$ cat src/rtl/mem_port_arbiter_if.sv
// Bus bundle between the two requesters (CPU, DMA), the arbiter and the unified Memory.
// The slave modport is the arbiter's view; the master modport is the requester/memory side.
interface mem_port_arbiter_if #(
   parameter int DATA_W = 32,
   parameter int ADDR_W = 32
) ();

   logic              cpu_req;
   logic              cpu_we;
   logic [ADDR_W-1:0] cpu_addr;
   logic [DATA_W-1:0] cpu_wdata;
   logic [DATA_W-1:0] cpu_rdata;
   logic              cpu_ack;

   logic              dma_req;
   logic              dma_we;
   logic [ADDR_W-1:0] dma_addr;
   logic [DATA_W-1:0] dma_wdata;
   logic [DATA_W-1:0] dma_rdata;
   logic              dma_ack;

   logic [ADDR_W-1:0] Adress;
   logic [DATA_W-1:0] WriteData;
   logic              MemRead;
   logic              MemWrite;
   logic [DATA_W-1:0] MemData;
   logic              busy;

   modport slave (
      input  cpu_req, cpu_we, cpu_addr, cpu_wdata,
      input  dma_req, dma_we, dma_addr, dma_wdata,
      input  MemData,
      output cpu_rdata, cpu_ack, dma_rdata, dma_ack,
      output Adress, WriteData, MemRead, MemWrite, busy
   );

   modport master (
      output cpu_req, cpu_we, cpu_addr, cpu_wdata,
      output dma_req, dma_we, dma_addr, dma_wdata,
      output MemData,
      input  cpu_rdata, cpu_ack, dma_rdata, dma_ack,
      input  Adress, WriteData, MemRead, MemWrite, busy
   );

endinterface

$ cat src/rtl/mem_port_arbiter.sv
// Two-port (CPU/DMA) arbiter in front of a single unified memory: IDLE -> ACCESS -> RESP.
// Define MEM_ARB_RR_EN for round-robin arbitration; otherwise fixed CPU priority with a starvation guard.
module mem_port_arbiter #(
   parameter int DATA_W      = 32,
   parameter int ADDR_W      = 32,
   parameter int MEM_LATENCY = 1,
   parameter int STARVE_MAX  = 4
) (
   input  logic              clk,
   input  logic              reset,
   mem_port_arbiter_if.slave bus
);

   typedef enum logic [1:0] {IDLE, ACCESS, RESP} stateT;

   localparam int            LW       = (MEM_LATENCY > 1) ? $clog2(MEM_LATENCY) : 1;
   localparam logic [LW-1:0] LAT_INIT = LW'(MEM_LATENCY - 1);

   stateT             state_q, state_d;
   logic [LW-1:0]     lat_q, lat_d;
   logic              we_q;
   logic              grantDma_q;
   logic [ADDR_W-1:0] adr_q;
   logic [DATA_W-1:0] wdata_q;
   logic [DATA_W-1:0] cpuRdata_q;
   logic [DATA_W-1:0] dmaRdata_q;

   logic anyReq;
   logic pickDma;
   logic memReadOut, memWriteOut, cpuAckOut, dmaAckOut, busyOut;

   assign anyReq = bus.cpu_req | bus.dma_req;

`ifdef MEM_ARB_RR_EN
   logic lastDma_q;

   // On contention the port that did not win last time goes first.
   assign pickDma = bus.dma_req & (~bus.cpu_req | ~lastDma_q);
`else
   localparam int SW = $clog2(STARVE_MAX + 1);
   logic [SW-1:0] starve_q;

   assign pickDma = bus.dma_req & (~bus.cpu_req | (starve_q == SW'(STARVE_MAX)));
`endif

   always_ff @(posedge clk) begin
      if (reset) begin
         state_q <= IDLE;
         lat_q   <= '0;
      end else begin
         state_q <= state_d;
         lat_q   <= lat_d;
      end
   end

   always_comb begin
      state_d = state_q;
      lat_d   = lat_q;
      case (state_q)
         IDLE: begin
            if (anyReq) begin
               state_d = ACCESS;
               lat_d   = LAT_INIT;
            end
         end
         ACCESS: begin
            if (lat_q == '0) state_d = RESP;
            else             lat_d   = lat_q - 1'b1;
         end
         RESP:    state_d = IDLE;
         default: state_d = IDLE;
      endcase
   end

   // Writes strobe only in the first ACCESS cycle; reads hold the strobe for the whole latency.
   always_comb begin
      memReadOut  = 1'b0;
      memWriteOut = 1'b0;
      cpuAckOut   = 1'b0;
      dmaAckOut   = 1'b0;
      busyOut     = 1'b0;
      case (state_q)
         ACCESS: begin
            busyOut     = 1'b1;
            memReadOut  = ~we_q;
            memWriteOut = we_q & (lat_q == LAT_INIT);
         end
         RESP: begin
            busyOut   = 1'b1;
            cpuAckOut = ~grantDma_q;
            dmaAckOut = grantDma_q;
         end
         default: ;
      endcase
   end

   always_ff @(posedge clk) begin
      if (reset) begin
         we_q       <= 1'b0;
         grantDma_q <= 1'b0;
         adr_q      <= '0;
         wdata_q    <= '0;
         cpuRdata_q <= '0;
         dmaRdata_q <= '0;
`ifdef MEM_ARB_RR_EN
         lastDma_q  <= 1'b1;
`else
         starve_q   <= '0;
`endif
      end else begin
         if (state_q == IDLE && anyReq) begin
            grantDma_q <= pickDma;
            we_q       <= pickDma ? bus.dma_we    : bus.cpu_we;
            adr_q      <= pickDma ? bus.dma_addr  : bus.cpu_addr;
            wdata_q    <= pickDma ? bus.dma_wdata : bus.cpu_wdata;
`ifdef MEM_ARB_RR_EN
            lastDma_q  <= pickDma;
`else
            if (pickDma || !bus.dma_req) starve_q <= '0;
            else                         starve_q <= starve_q + 1'b1;
`endif
         end
         if (state_q == ACCESS && lat_q == '0 && !we_q) begin
            if (grantDma_q) dmaRdata_q <= bus.MemData;
            else            cpuRdata_q <= bus.MemData;
         end
      end
   end

   assign bus.Adress    = adr_q;
   assign bus.WriteData = wdata_q;
   assign bus.MemRead   = memReadOut;
   assign bus.MemWrite  = memWriteOut;
   assign bus.cpu_ack   = cpuAckOut;
   assign bus.dma_ack   = dmaAckOut;
   assign bus.cpu_rdata = cpuRdata_q;
   assign bus.dma_rdata = dmaRdata_q;
   assign bus.busy      = busyOut;

endmodule

$ cat src/flat_wrapper.sv
// flat-port wrapper written by rule: the top's interface ports become plain ports
module mem_port_arbiter_flat 
#(
   parameter int DATA_W      = 32,
   parameter int ADDR_W      = 32,
   parameter int MEM_LATENCY = 1,
   parameter int STARVE_MAX  = 4
)
  (clk, reset, bus_cpu_req, bus_cpu_we, bus_cpu_addr, bus_cpu_wdata, bus_dma_req, bus_dma_we, bus_dma_addr, bus_dma_wdata, bus_MemData, bus_cpu_rdata, bus_cpu_ack, bus_dma_rdata, bus_dma_ack, bus_Adress, bus_WriteData, bus_MemRead, bus_MemWrite, bus_busy);
  mem_port_arbiter_if #(.DATA_W(DATA_W), .ADDR_W(ADDR_W)) bus_i ();
  input  logic clk;
  input  logic reset;
  input wire logic [$bits(bus_i.cpu_req)-1:0] bus_cpu_req;
  input wire logic [$bits(bus_i.cpu_we)-1:0] bus_cpu_we;
  input wire logic [$bits(bus_i.cpu_addr)-1:0] bus_cpu_addr;
  input wire logic [$bits(bus_i.cpu_wdata)-1:0] bus_cpu_wdata;
  input wire logic [$bits(bus_i.dma_req)-1:0] bus_dma_req;
  input wire logic [$bits(bus_i.dma_we)-1:0] bus_dma_we;
  input wire logic [$bits(bus_i.dma_addr)-1:0] bus_dma_addr;
  input wire logic [$bits(bus_i.dma_wdata)-1:0] bus_dma_wdata;
  input wire logic [$bits(bus_i.MemData)-1:0] bus_MemData;
  output wire logic [$bits(bus_i.cpu_rdata)-1:0] bus_cpu_rdata;
  output wire logic [$bits(bus_i.cpu_ack)-1:0] bus_cpu_ack;
  output wire logic [$bits(bus_i.dma_rdata)-1:0] bus_dma_rdata;
  output wire logic [$bits(bus_i.dma_ack)-1:0] bus_dma_ack;
  output wire logic [$bits(bus_i.Adress)-1:0] bus_Adress;
  output wire logic [$bits(bus_i.WriteData)-1:0] bus_WriteData;
  output wire logic [$bits(bus_i.MemRead)-1:0] bus_MemRead;
  output wire logic [$bits(bus_i.MemWrite)-1:0] bus_MemWrite;
  output wire logic [$bits(bus_i.busy)-1:0] bus_busy;
  assign bus_i.cpu_req = bus_cpu_req;
  assign bus_i.cpu_we = bus_cpu_we;
  assign bus_i.cpu_addr = bus_cpu_addr;
  assign bus_i.cpu_wdata = bus_cpu_wdata;
  assign bus_i.dma_req = bus_dma_req;
  assign bus_i.dma_we = bus_dma_we;
  assign bus_i.dma_addr = bus_dma_addr;
  assign bus_i.dma_wdata = bus_dma_wdata;
  assign bus_i.MemData = bus_MemData;
  assign bus_cpu_rdata = bus_i.cpu_rdata;
  assign bus_cpu_ack = bus_i.cpu_ack;
  assign bus_dma_rdata = bus_i.dma_rdata;
  assign bus_dma_ack = bus_i.dma_ack;
  assign bus_Adress = bus_i.Adress;
  assign bus_WriteData = bus_i.WriteData;
  assign bus_MemRead = bus_i.MemRead;
  assign bus_MemWrite = bus_i.MemWrite;
  assign bus_busy = bus_i.busy;
  mem_port_arbiter #(.DATA_W(DATA_W), .ADDR_W(ADDR_W), .MEM_LATENCY(MEM_LATENCY), .STARVE_MAX(STARVE_MAX)) u_core (.clk(clk), .reset(reset), .bus(bus_i));
endmodule
$ cat config.mk
export PLATFORM = ihp-sg13g2
export DESIGN_NAME = mem_port_arbiter_flat
export DESIGN_NICKNAME = d
export VERILOG_FILES = /design/src/rtl/mem_port_arbiter_if.sv /design/src/rtl/mem_port_arbiter.sv /design/src/flat_wrapper.sv
export SDC_FILE = /design/constraint.sdc
export NUM_CORES = 1
export LEC_CHECK = 0
export BUFFER_PORTS_ARGS = -buffer_cell sg13g2_buf_2
export CAP_MARGIN = 15
export CORE_MARGIN = 30
export CORE_UTILIZATION = 50
export DETAILED_ROUTE_END_ITERATION = 16
export GPL_ROUTABILITY_DRIVEN = 0
export GPL_TIMING_DRIVEN = 1
export PLACE_DENSITY_LB_ADDON = 0.15
export SYNTH_ARGS = -nofsm -noshare
export SYNTH_HDL_FRONTEND = slang
export SYNTH_SLANG_ARGS = --single-unit
$ cat constraint.sdc
create_clock -name clk -period 1.2 [get_ports clk]
set_input_delay 0.12 -clock clk [delete_from_list [all_inputs] [get_ports clk]]
set_output_delay 0.12 -clock clk [all_outputs]
set_load 0.02 [all_outputs]
==> out/metrics.cfg, run 1 <==
[yosys]
ys.flop_type = dfrbpq_1
synth-seq-cells = 135
synthXorXnorAreaFrac = 0
syn-instance-count = 688
synth_comb_area_leader = compound AO/OA/AOI/OAI gates
netlist_area_sq_um = 12500
synth_compound_area_frac = 0.222
syn_area_per_cell_sq_um = 18.1
ys_types = 27
yosysWarnings = 1
ys_seq_area_frac = 0.530
yosys.area_share.simple = 0.151
synth.mux.area_fraction = 0

[placement]
port_buffers = 298
post-dp-hpwl_microns = 28900
dp_cells = 1162

[global_route]
grt_pass1_vias = 8091
grt_util_all_layers = 0.124
grt_max_degree = 17
antenna_found_initial = 0
grt_overflow = 0
grt_pass1_wl_microns = 65500

[worst_setup_path]
r2r-start = u_core.starve_q[2]$_SDFFE_PP0P_
worst-setup-path-type = reg -> reg
rrSetupSlack_ns = 0.02
end_kind = register
reg2reg_depth = 6
cp-startpoint = u_core.starve_q[2]$_SDFFE_PP0P_
r2r_end = u_core.bus.WriteData[27]$_SDFFE_PP0P_
crit_path_end = u_core.bus.WriteData[27]$_SDFFE_PP0P_
startpoint_type = register
path_max_fanout = 8
required_ns = 1.40
crit_arrival_ns = 1.37

[cts]
cts.htree.levels = 5
cts-buffers-inserted = 49
clock-sinks = 135
cts_tree = built
root_buffer = buf_8
clock_latency_ns = 0.37
clock_path_buffers = 3
clk_pin_slew_ns = 0.03

[routing]
drt_iter0_drc = 731
wirelength_microns = 45800
vias = 8000
dr.pass1.iters = 5
post_drt_wl_per_cell_microns = 33.1
drc = 0
ant_nets = 0
viasPerCell = 5.78

[power_and_ir_drop]
cellPowerDensity_nw_per_um2 = 699
pwr-share-comb = 0.141
p_sw_uw = 2970
power.internal_uw = 11400
vdd_drop_max_mv = 10.9
switching_share = 0.207
clock_power_share = 0.396
p_seq_frac = 0.462
p_leak_uw = 0.471

[timing]
max_freq_ghz = 0.850
final_hold_viol_count = 0
setup_violations = 0
period_needed_ns = 1.18
fanout_violations = 1
finalClockSkew_ns = 0.00585
max_slew.worst_pin.slew_ns = 0.248
relSlewSlack = 0.901
rsz0062_at_grt = no
tns_ns = 0
drv_slew = 0
finalCritPeriodShare = 0.980

[min_path]
hp-class = in -> reg
hold_start = bus_cpu_req

[floorplanning]
fp.dieH_microns = 218
die_x_microns = 218
coreArea_sq_um = 24400
ios = 299
std_cell_rows = 41
die-area_sq_um = 47500
tap_cells = 0
start_util = 0.511

[outcome]
violations = fanout limit
outcome = complete, but fails checks

[final_layout]
area_delta_synth_final_pct = 64.5
fillCellCount = 763
drive_above_1_share = 0.404
nNetsFinal = 1545
seqCellArea_sq_um = 6620
multiInputGateArea_sq_um = 4660
fin_cells = 1384
diodes = 0

[job]
maxCapViolCount = 0

[cells in the final DEF (no fill, tap or decap), drive strengths merged, types with 2 or more instances in the layout]
| cell | count |
|---|---|
| nand2b | 4 |
| dlygate4sd3 | 162 |
| nor2 | 10 |
| buf | 453 |
| tiehi | 135 |
| nor3 | 2 |
| or2 | 2 |
| a21oi | 133 |
| inv | 73 |
| a221oi | 65 |
| a22oi | 2 |
| nor2b | 4 |
| nand3 | 2 |
| nand2 | 195 |
| o21ai | 3 |
| dfrbpq | 135 |
[critical path, stage by stage (launching register included)]
cell	delay [ns]
dfrbpq_1	0.19
nor2b_2	0.14
a21o_2	0.15
buf_8	0.10
buf_2	0.12
a21oi_1	0.09
a221oi_1	0.21
[metal layers]
| metal | global-route usage | vias up | wire length, microns |
|---|---|---|---|
| Metal1 | - | 3705 | - |
| Metal2 | 0.313 | 3751 | 22400 |
| Metal3 | 0.185 | 522 | 19100 |
| Metal4 | 0.0147 | 22 | 4130 |
| Metal5 | 0 | - | 129 |
[timing repair]
| action | 4_1_cts | 5_1_grt |
|---|---|---|
| hold endpoints to repair | 129 | 0 |
| setup buffers | 2 | 2 |
| hold buffers | 162 | 0 |
| resized for setup | 0 | 16 |
| setup endpoints to repair | 1 | 42 |
| pin swaps | 0 | 6 |
[flip-flops by register name, summed over array words and instances (netlist names)]
signal / count
u_core.state_q: 2
u_core.bus.WriteData: 32
u_core.bus.dma_rdata: 32
u_core.bus.cpu_rdata: 32
u_core.grantDma_q: 1
u_core.starve_q: 3
u_core.bus.Adress: 32
u_core.we_q: 1
[synth_stat cells (2+ instances only)]
master / n / area [sq um]
buf_8: 8 / 189
nand2_1: 135 / 980
buf_16: 5 / 227
buf_4: 5 / 72.6
a221oi_1: 65 / 943
inv_1: 66 / 359
nor2b_2: 2 / 25.4
a22oi_1: 2 / 21.7
nor3_2: 2 / 32.7
nand3_1: 2 / 18.1
nand2b_1: 4 / 36.3
o21ai_1: 3 / 27.2
nor2b_1: 2 / 18.1
a21oi_2: 101 / 1470
nand2_2: 60 / 653
a21oi_1: 32 / 290
dfrbpq_1: 135 / 6610
buf_1: 16 / 116
or2_1: 2 / 18.1
nor2_1: 9 / 65.3
buf_2: 26 / 236
[logic make-up after synthesis]
group | Yosys count
and+or+nand+nor | 222
AOI/OAI and AO/OA | 204
DFF | 135
buffers and inverters | 126
other | 1
[cell type report]
cell class,instances,area share
sequential,135,0.322
timing repair buffer,566,0.310
multi-input combinational,426,0.227
clock buffer,49,0.0733
tie,135,0.0477
inverter,66,0.0175
clock inverter,7,0.00186
[worst min-delay path by stage]
stage / endpoint / slack (ns) / depth (start not counted)
CTS: u_core.starve_q[1]$_SDFFE_PP0P_ / 0.04 / 4
finish: u_core.starve_q[1]$_SDFFE_PP0P_ / 0.07 / 4
detailed placement: u_core.bus.WriteData[20]$_SDFFE_PP0P_ / 0.29 / 2
global placement: u_core.bus.dma_rdata[1]$_SDFFE_PP0P_ / 0.29 / 2
floorplan: u_core.bus.cpu_rdata[0]$_SDFFE_PP0P_ / 0.22 / 2
global route: u_core.starve_q[1]$_SDFFE_PP0P_ / 0.07 / 4
[metrics by stage]
stage	area (sq um)	setup WS, ns	hold WS [ns]	utilization	power [uW]
after CTS	20500	0.0370	0.0409	0.839	14100
final	20500	0.0237	0.0654	0.841	14400
after global placement	16300	0.0945	0.288	0.666	8160
after floorplan	13400	0.245	0.219	-	7510
after detailed placement	16300	0.0471	0.291	0.666	8190
after global routing	20500	0.00220	0.0692	0.841	14700
[power by group through the flow]
stage                     sequential (uW)  combinational [uW]  clock (uW)
after floorplan                      6810                 705           0
after global placement               6650                1510           0
after detailed placement             6660                1530           0
after CTS                            6610                1880        5650
after global routing                 6650                2160        5910
final                                6640                2020        5690
(Power assumes the default switching activity.)
==> inputs of run 2 (changes only) <==
--- a/config.mk
+++ b/config.mk
@@ -7,8 +7,10 @@
 export LEC_CHECK = 0
 export BUFFER_PORTS_ARGS = -buffer_cell sg13g2_buf_2
 export CAP_MARGIN = 15
+export CELL_PAD_IN_SITES_DETAIL_PLACEMENT = 1
+export CELL_PAD_IN_SITES_GLOBAL_PLACEMENT = 1
 export CORE_MARGIN = 30
-export CORE_UTILIZATION = 50
+export CORE_UTILIZATION = 39
 export DETAILED_ROUTE_END_ITERATION = 16
 export GPL_ROUTABILITY_DRIVEN = 0
 export GPL_TIMING_DRIVEN = 1
==> run 2 against run 1 <==
The run ends with fanout limit, setup timing unresolved. Combinational power grew 9%. Fmax shrank 6.4%. Utilization down 18 points. Via count decreased by 1.8%. Power increased by 1.5%. Worst setup slack lost 0.081 ns. Sequential share of layout area shrank 0.63 points. Critical path depth unchanged. Final cell count rose by 0.51%. Global-route usage decreased by 1.5 points. First-iteration DRC count shrank 21%. Largest power group unchanged.
==> out/metrics.cfg, run 2 (synthesis results as in run 1) <==
[outcome]
outcome = complete, but fails checks  ; unchanged
violations = fanout limit, setup timing  ; was fanout limit

[power_and_ir_drop]
cellPowerDensity_nw_per_um2 = 695  ; was 699 nW/um^2
vdd_drop_max_mv = 12.0  ; was 10.9 mV
p_sw_uw = 3060  ; was 2970 uW
finalPower_uw = 14600  ; was 14400 uW
power.internal_uw = 11500  ; was 11400 uW
switching_share = 0.210  ; was 0.207
pwr-share-comb = 0.151  ; was 0.141
clock_power_share = 0.393  ; was 0.396
p_leak_uw = 0.715  ; was 0.471 uW
p_seq_frac = 0.456  ; was 0.462

[final_layout]
utilization = 0.660  ; was 0.841
fin_area_sq_um = 20900  ; was 20500 sq um
mostFrequentLayoutCells = buf_2 (313), dlygate4sd3_1 (163), nand2_1 (135), tiehi (135), dfrbpq_1 (131)  ; was buf_2 (320), dlygate4sd3_1 (162), nand2_1 (135), tiehi (135), dfrbpq_1 (133)
drive_above_1_share = 0.410  ; was 0.404
fillCellCount = 2026  ; was 763
diodes = 0  ; unchanged
nNetsFinal = 1552  ; was 1545
seqCellArea_sq_um = 6620  ; about the same
multiInputGateArea_sq_um = 4650  ; was 4660 sq um
area_delta_synth_final_pct = 67.9  ; was 64.5%
final_common_cell = buf_2  ; unchanged

[global_route]
grt_overflow = 0  ; unchanged
grt_pass1_vias = 8242  ; was 8091
grt_util_all_layers = 0.109  ; was 0.124
grt_max_degree = 17  ; unchanged
grt_pass1_wl_microns = 69000  ; was 65500 microns
antenna_found_initial = 0  ; unchanged

[floorplanning]
start_util = 0.393  ; was 0.511
die-area_sq_um = 57000  ; was 47500 sq um
tap_cells = 0  ; unchanged
coreArea_sq_um = 31700  ; was 24400 sq um
fp.dieH_microns = 239  ; was 218 microns
ios = 299  ; unchanged
std_cell_rows = 47  ; was 41
die_x_microns = 239  ; was 218 microns

[cts]
clock_latency_ns = 0.37  ; about the same
clk_pin_slew_ns = 0.03  ; about the same
cts.htree.levels = 5  ; unchanged
root_buffer = buf_8  ; unchanged
clock-sinks = 135  ; unchanged
cts_tree = built  ; unchanged
clock_path_buffers = 3  ; unchanged
cts-buffers-inserted = 49  ; unchanged

[timing]
tns_ns = -0.0783  ; was 0 ns
fanout_violations = 1  ; unchanged
setup_ws_ns = -0.0572  ; was 0.0237 ns
finalClockSkew_ns = 0.00823  ; was 0.00585 ns
period_needed_ns = 1.26  ; was 1.18 ns
relSlewSlack = 0.888  ; was 0.901
final_hold_viol_count = 0  ; unchanged
finalCritPeriodShare = 1.05  ; was 0.980
rsz0062_at_grt = yes  ; was no
setup_violations = 4  ; was 0
holdWs_ns = 0.0599  ; was 0.0654 ns
max_freq_ghz = 0.795  ; was 0.850 GHz
max_slew.worst_pin.slew_ns = 0.280  ; was 0.248 ns
drv_slew = 0  ; unchanged

[placement]
post-dp-hpwl_microns = 31500  ; was 28900 microns
port_buffers = 298  ; unchanged
dpl_cell_area_sq_um = 16400  ; was 16300 sq um

[worst_setup_path]
reg2reg_depth = 6  ; unchanged
crit_arrival_ns = 1.42  ; was 1.37 ns
r2r_end = u_core.bus.WriteData[14]$_SDFFE_PP0P_  ; was u_core.bus.WriteData[27]$_SDFFE_PP0P_
startpoint_type = register  ; unchanged
path_max_fanout = 8  ; unchanged
cp_slowest_stage_delay_ns = 0.25  ; was 0.21 ns
path_cells = nor2b_2 > a21o_2 > buf_8 > buf_8 > a21oi_2 > a221oi_1  ; was nor2b_2 > a21o_2 > buf_8 > buf_2 > a21oi_1 > a221oi_1
cp_slowest_cell = a221oi_1  ; unchanged
r2r-start = u_core.starve_q[2]$_SDFFE_PP0P_  ; unchanged
rrSetupSlack_ns = -0.06  ; was 0.02 ns
crit_top_cell = buf_8
worst-setup-path-type = reg -> reg  ; unchanged
end_kind = register  ; unchanged
required_ns = 1.37  ; was 1.40 ns

[min_path]
hold_start = bus_cpu_req  ; unchanged
whs_path_depth = 5  ; was 4
hp-class = in -> reg  ; unchanged
hold_path_end = u_core.starve_q[0]$_SDFFE_PP0P_  ; was u_core.starve_q[1]$_SDFFE_PP0P_

[routing]
dr.pass1.iters = 5  ; unchanged
drt_iter0_drc = 577  ; was 731
ant_nets = 0  ; unchanged
post_drt_wl_per_cell_microns = 35.5  ; was 33.1 microns
viasPerCell = 5.65  ; was 5.78
wirelength_microns = 49400  ; was 45800 microns
vias = 7855  ; was 8000
drc = 0  ; unchanged

[job]
maxCapViolCount = 0  ; unchanged

[run 2: final cells by class]
class	count	area share
Timing Repair Buffer	573	0.324
Sequential cell	135	0.316
Multi-Input combinational cell	426	0.222
Clock buffer	49	0.0718
Tie cell	135	0.0468
Inverter	66	0.0172
Clock inverter	7	0.00182
[run 2: what timing repair did]
action	4_1_cts	5_1_grt
hold endpoints to repair	129	0
setup endpoints to repair	18	64
pin swaps	1	13
cloned	0	0
hold buffers	163	0
resized for setup	6	40
setup buffers	2	5
[run 2: through the flow]
step / worst slack [ns] / cells
final: -0.0572 / 1391
after CTS: 0.000899 / 1386
after global routing: -0.0682 / 1391
after global placement: 0.101 / 1163
after detailed placement: -0.0859 / 1165
after floorplan: 0.245 / 822
[run 2: worst max path at each step]
stage	to	depth (start not counted)	from	slack, ns
2_1_floorplan	u_core.bus.Adress[22]$_SDFFE_PP0P_	7	u_core.starve_q[2]$_SDFFE_PP0P_	0.24
3_3_place_gp	u_core.bus.Adress[18]$_SDFFE_PP0P_	7	bus_cpu_req	0.10
3_5_place_dp	u_core.bus.WriteData[16]$_SDFFE_PP0P_	8	u_core.state_q[1]$_SDFFE_PP0P_	-0.09
4_1_cts	u_core.bus.WriteData[21]$_SDFFE_PP0P_	8	u_core.state_q[1]$_SDFFE_PP0P_	0.0009
5_1_grt	u_core.bus.WriteData[14]$_SDFFE_PP0P_	6	u_core.starve_q[1]$_SDFFE_PP0P_	-0.07
6_report	u_core.bus.WriteData[14]$_SDFFE_PP0P_	6	u_core.starve_q[2]$_SDFFE_PP0P_	-0.06
[run 2: metal layers]
layer	track usage	up-vias	share of wire	routed length, microns
Metal1	-	3717	-	-
Metal2	0.280	3874	0.54	26500
Metal3	0.164	264	0.42	20800
Metal4	0.00603	0	0.043	2140
Metal5	0	-	0	0
[run 2: worst max-delay path, delay by kind of cell (launching register included)]
family,cells,cell delay [ns]
flops,1,0.19
buf+inv,2,0.20
compound gates,3,0.51
simple gates,1,0.16
[run 2: power by group through the flow]
stage / Combinational (uW) / Sequential [uW] / Clock (uW)
final: 2200 / 6650 / 5720
after global routing: 2330 / 6660 / 6010
after CTS: 1970 / 6610 / 5750
after detailed placement: 1600 / 6660 / 0
after global placement: 1580 / 6650 / 0
after floorplan: 705 / 6810 / 0
==> inputs of run 3 (changes only) <==
--- a/config.mk
+++ b/config.mk
@@ -15,6 +15,7 @@
 export GPL_ROUTABILITY_DRIVEN = 0
 export GPL_TIMING_DRIVEN = 1
 export PLACE_DENSITY_LB_ADDON = 0.15
+export SKIP_CTS_REPAIR_TIMING = 1
 export SYNTH_ARGS = -nofsm -noshare
 export SYNTH_HDL_FRONTEND = slang
 export SYNTH_SLANG_ARGS = --single-unit
==> run 3 against run 2 <==
The run ends with hold timing, fanout limit, setup timing unresolved. Sequential power barely moved. Via count fell by 2.3%. Largest cell class is now registers. Clock power barely moved. Clock-buffer cell count did not move. Largest power group unchanged. Combinational power fell by 5%. Routed wire length fell by 1.1%. Fmax rose by 2.2%. Register-to-register slack improved by 0.03 ns. First-iteration DRC count fell by 14%. Final area fell by 1.4%. Global-route usage fell by 2.4 points.
==> out/metrics.cfg, run 3 (synthesis results as in run 1) <==
[outcome]
outcome = complete, but fails checks  ; unchanged
violations = hold timing, fanout limit, setup timing  ; was fanout limit, setup timing

[power_and_ir_drop]
cellPowerDensity_nw_per_um2 = 701  ; was 695 nW/um^2
power.internal_uw = 11400  ; was 11500 uW
vdd_drop_max_mv = 14.0  ; was 12.0 mV
p_leak_uw = 0.729  ; was 0.715 uW
pwr-share-comb = 0.145  ; was 0.151
clock_power_share = 0.396  ; was 0.393
switching_share = 0.210  ; about the same
p_seq_frac = 0.459  ; was 0.456
p_sw_uw = 3030  ; was 3060 uW
finalPower_uw = 14500  ; was 14600 uW

[routing]
ant_nets = 0  ; unchanged
dr_wl_metal3_microns = 20500  ; was 20800 microns
wl_metal2_microns = 26200  ; was 26500 microns
drt_iter0_drc = 495  ; was 577
wl_metal4_microns = 2120  ; was 2140 microns
wirelength_microns = 48900  ; was 49400 microns
viasPerCell = 5.56  ; was 5.65
post_drt_wl_per_cell_microns = 35.4  ; was 35.5 microns
drc = 0  ; unchanged
vias = 7675  ; was 7855
dr.pass1.iters = 5  ; unchanged

[cts]
clock_latency_ns = 0.37  ; about the same
cts.htree.levels = 5  ; unchanged
root_buffer = buf_8  ; unchanged
cts-buffers-inserted = 49  ; unchanged
clock-sinks = 135  ; unchanged
clock_path_buffers = 3  ; unchanged
cts_tree = built  ; unchanged
clk_pin_slew_ns = 0.03  ; about the same

[final_layout]
diodes = 0  ; unchanged
nNetsFinal = 1542  ; was 1552
area_delta_synth_final_pct = 65.5  ; was 67.9%
drive_above_1_share = 0.405  ; was 0.410
fillCellCount = 2034  ; was 2026
mostFrequentLayoutCells = buf_2 (313), dlygate4sd3_1 (161), nand2_1 (135), tiehi (135), dfrbpq_1 (133)  ; was buf_2 (313), dlygate4sd3_1 (163), nand2_1 (135), tiehi (135), dfrbpq_1 (131)
final_common_cell = buf_2  ; unchanged

[floorplanning]
fp.dieH_microns = 239  ; unchanged
coreArea_sq_um = 31700  ; unchanged
std_cell_rows = 47  ; unchanged
start_util = 0.393  ; unchanged
die_x_microns = 239  ; unchanged
ios = 299  ; unchanged
tap_cells = 0  ; unchanged
die-area_sq_um = 57000  ; unchanged

[worst_setup_path]
path_max_fanout = 8  ; unchanged
cp_slowest_stage_delay_ns = 0.20  ; was 0.25 ns
worst-setup-path-type = reg -> reg  ; unchanged
end_kind = register  ; unchanged
path_cells = nor2_2 > o21ai_1 > buf_8 > buf_16 > buf_4 > buf_4 > a21oi_1 > a221oi_1  ; was nor2b_2 > a21o_2 > buf_8 > buf_8 > a21oi_2 > a221oi_1
reg2reg_depth = 8  ; was 6
path_buf_inv = 4  ; was 2
r2r_end = u_core.bus.Adress[31]$_SDFFE_PP0P_  ; was u_core.bus.WriteData[14]$_SDFFE_PP0P_
cp_top_family = buffers and inverters  ; was compound AO/OA/AOI/OAI gates
r2r-start = u_core.state_q[1]$_SDFFE_PP0P_  ; was u_core.starve_q[2]$_SDFFE_PP0P_
rrSetupSlack_ns = -0.03  ; was -0.06 ns
crit_top_cell = buf_4  ; was buf_8
required_ns = 1.40  ; was 1.37 ns
cp_slowest_cell = dfrbpq_2  ; was a221oi_1
startpoint_type = register  ; unchanged
crit_arrival_ns = 1.43  ; was 1.42 ns

[timing]
max_freq_ghz = 0.813  ; was 0.795 GHz
holdWs_ns = -0.00165  ; was 0.0599 ns
finalCritPeriodShare = 1.03  ; was 1.05
max_slew.worst_pin.slew_ns = 0.258  ; was 0.280 ns
setup_violations = 6  ; was 4
period_needed_ns = 1.23  ; was 1.26 ns
fanout_violations = 1  ; unchanged
setup_ws_ns = -0.0307  ; was -0.0572 ns
finalClockSkew_ns = 0.00790  ; was 0.00823 ns
relSlewSlack = 0.897  ; was 0.888
drv_slew = 0  ; unchanged
tns_ns = -0.0966  ; was -0.0783 ns
final_hold_viol_count = 1  ; was 0

[global_route]
grt_pass1_wl_microns = 54400  ; was 69000 microns
grt_pass1_vias = 7156  ; was 8242
grt_overflow = 0  ; unchanged
grt_max_degree = 17  ; unchanged
antenna_found_initial = 0  ; unchanged
grt_util_all_layers = 0.0858  ; was 0.109

[job]
maxCapViolCount = 0  ; unchanged

[min_path]
hold_start = bus_dma_addr[2]  ; was bus_cpu_req
hold_path_end = u_core.bus.Adress[2]$_SDFFE_PP0P_  ; was u_core.starve_q[0]$_SDFFE_PP0P_
hp-class = in -> reg  ; unchanged
whs_path_depth = 3  ; was 5

[placement]
post-dp-hpwl_microns = 31500  ; unchanged
port_buffers = 298  ; unchanged

-- run 3: cell count changes in the layout (fill, tap and decap cells not counted) --
cell and delta:
buf_16 -4, dfrbpq_2 -2, buf_4 -4, nand2b_2 +1, dlygate4sd3_1 -2, buf_1 +2
nand2b_1 -1, dfrbpq_1 +2, buf_8 -2
-- run 3: layout make-up --
cell class / count / area (sq um) / share of cell area
Multi-Input combinational cell: 426 / 4660 / 0.226
Clock inverter: 7 / 38.1 / 0.00185
Inverter: 66 / 359 / 0.0174
Sequential cell: 135 / 6620 / 0.321
Clock buffer: 49 / 1500 / 0.0729
Timing Repair Buffer: 563 / 6490 / 0.314
Tie cell: 135 / 980 / 0.0475
-- run 3: worst min-delay path, delay by kind of cell --
| family | cells | cell delay [ns] |
|---|---|---|
| AO/OA/AOI/OAI | 2 | 0.15 |
| buffers and inverters | 1 | 0.06 |
-- run 3: per-layer routing --
layer   up-vias  global-route usage  part of all wire
Metal1     3695                   -                 -
Metal2     3715               0.197              0.54
Metal3      261               0.149              0.42
Metal4        4             0.00151             0.043
Metal5        -                   0           0.00098
-- run 3: worst max-delay path by stage --
stage / from / end / slack (ns) / cells after the start
final: u_core.state_q[1]$_SDFFE_PP0P_ / u_core.bus.Adress[31]$_SDFFE_PP0P_ / -0.03 / 8
after global routing: u_core.state_q[0]$_SDFFE_PP0P_ / u_core.bus.Adress[31]$_SDFFE_PP0P_ / -0.20 / 8
after CTS: u_core.state_q[1]$_SDFFE_PP0P_ / u_core.bus.WriteData[18]$_SDFFE_PP0P_ / -0.11 / 8
after detailed placement: u_core.state_q[1]$_SDFFE_PP0P_ / u_core.bus.WriteData[16]$_SDFFE_PP0P_ / -0.09 / 8
after global placement: bus_cpu_req / u_core.bus.Adress[18]$_SDFFE_PP0P_ / 0.10 / 7
after floorplan: u_core.starve_q[2]$_SDFFE_PP0P_ / u_core.bus.Adress[22]$_SDFFE_PP0P_ / 0.24 / 7
-- run 3: power groups by stage --
stage               sequential, uW  clock, uW  combinational (uW)
floorplan                     6810          0                 705
global route                  6660       6010                2240
global placement              6650          0                1580
finish                        6640       5720                2100
detailed placement            6660          0                1600
CTS                           6610       5750                1620
-- run 3: metrics by stage --
stage / setup slack [ns] / instances / hold slack (ns) / util / cell area [sq um]
finish: -0.0307 / 1381 / -0.00165 / 0.651 / 20600
global route: -0.200 / 1381 / -0.0217 / 0.651 / 20600
CTS: -0.107 / 1221 / -0.105 / 0.565 / 17900
detailed placement: -0.0859 / 1165 / 0.291 / 0.517 / 16400
global placement: 0.101 / 1163 / 0.290 / 0.516 / 16400
floorplan: 0.245 / 822 / 0.219 / - / 13400
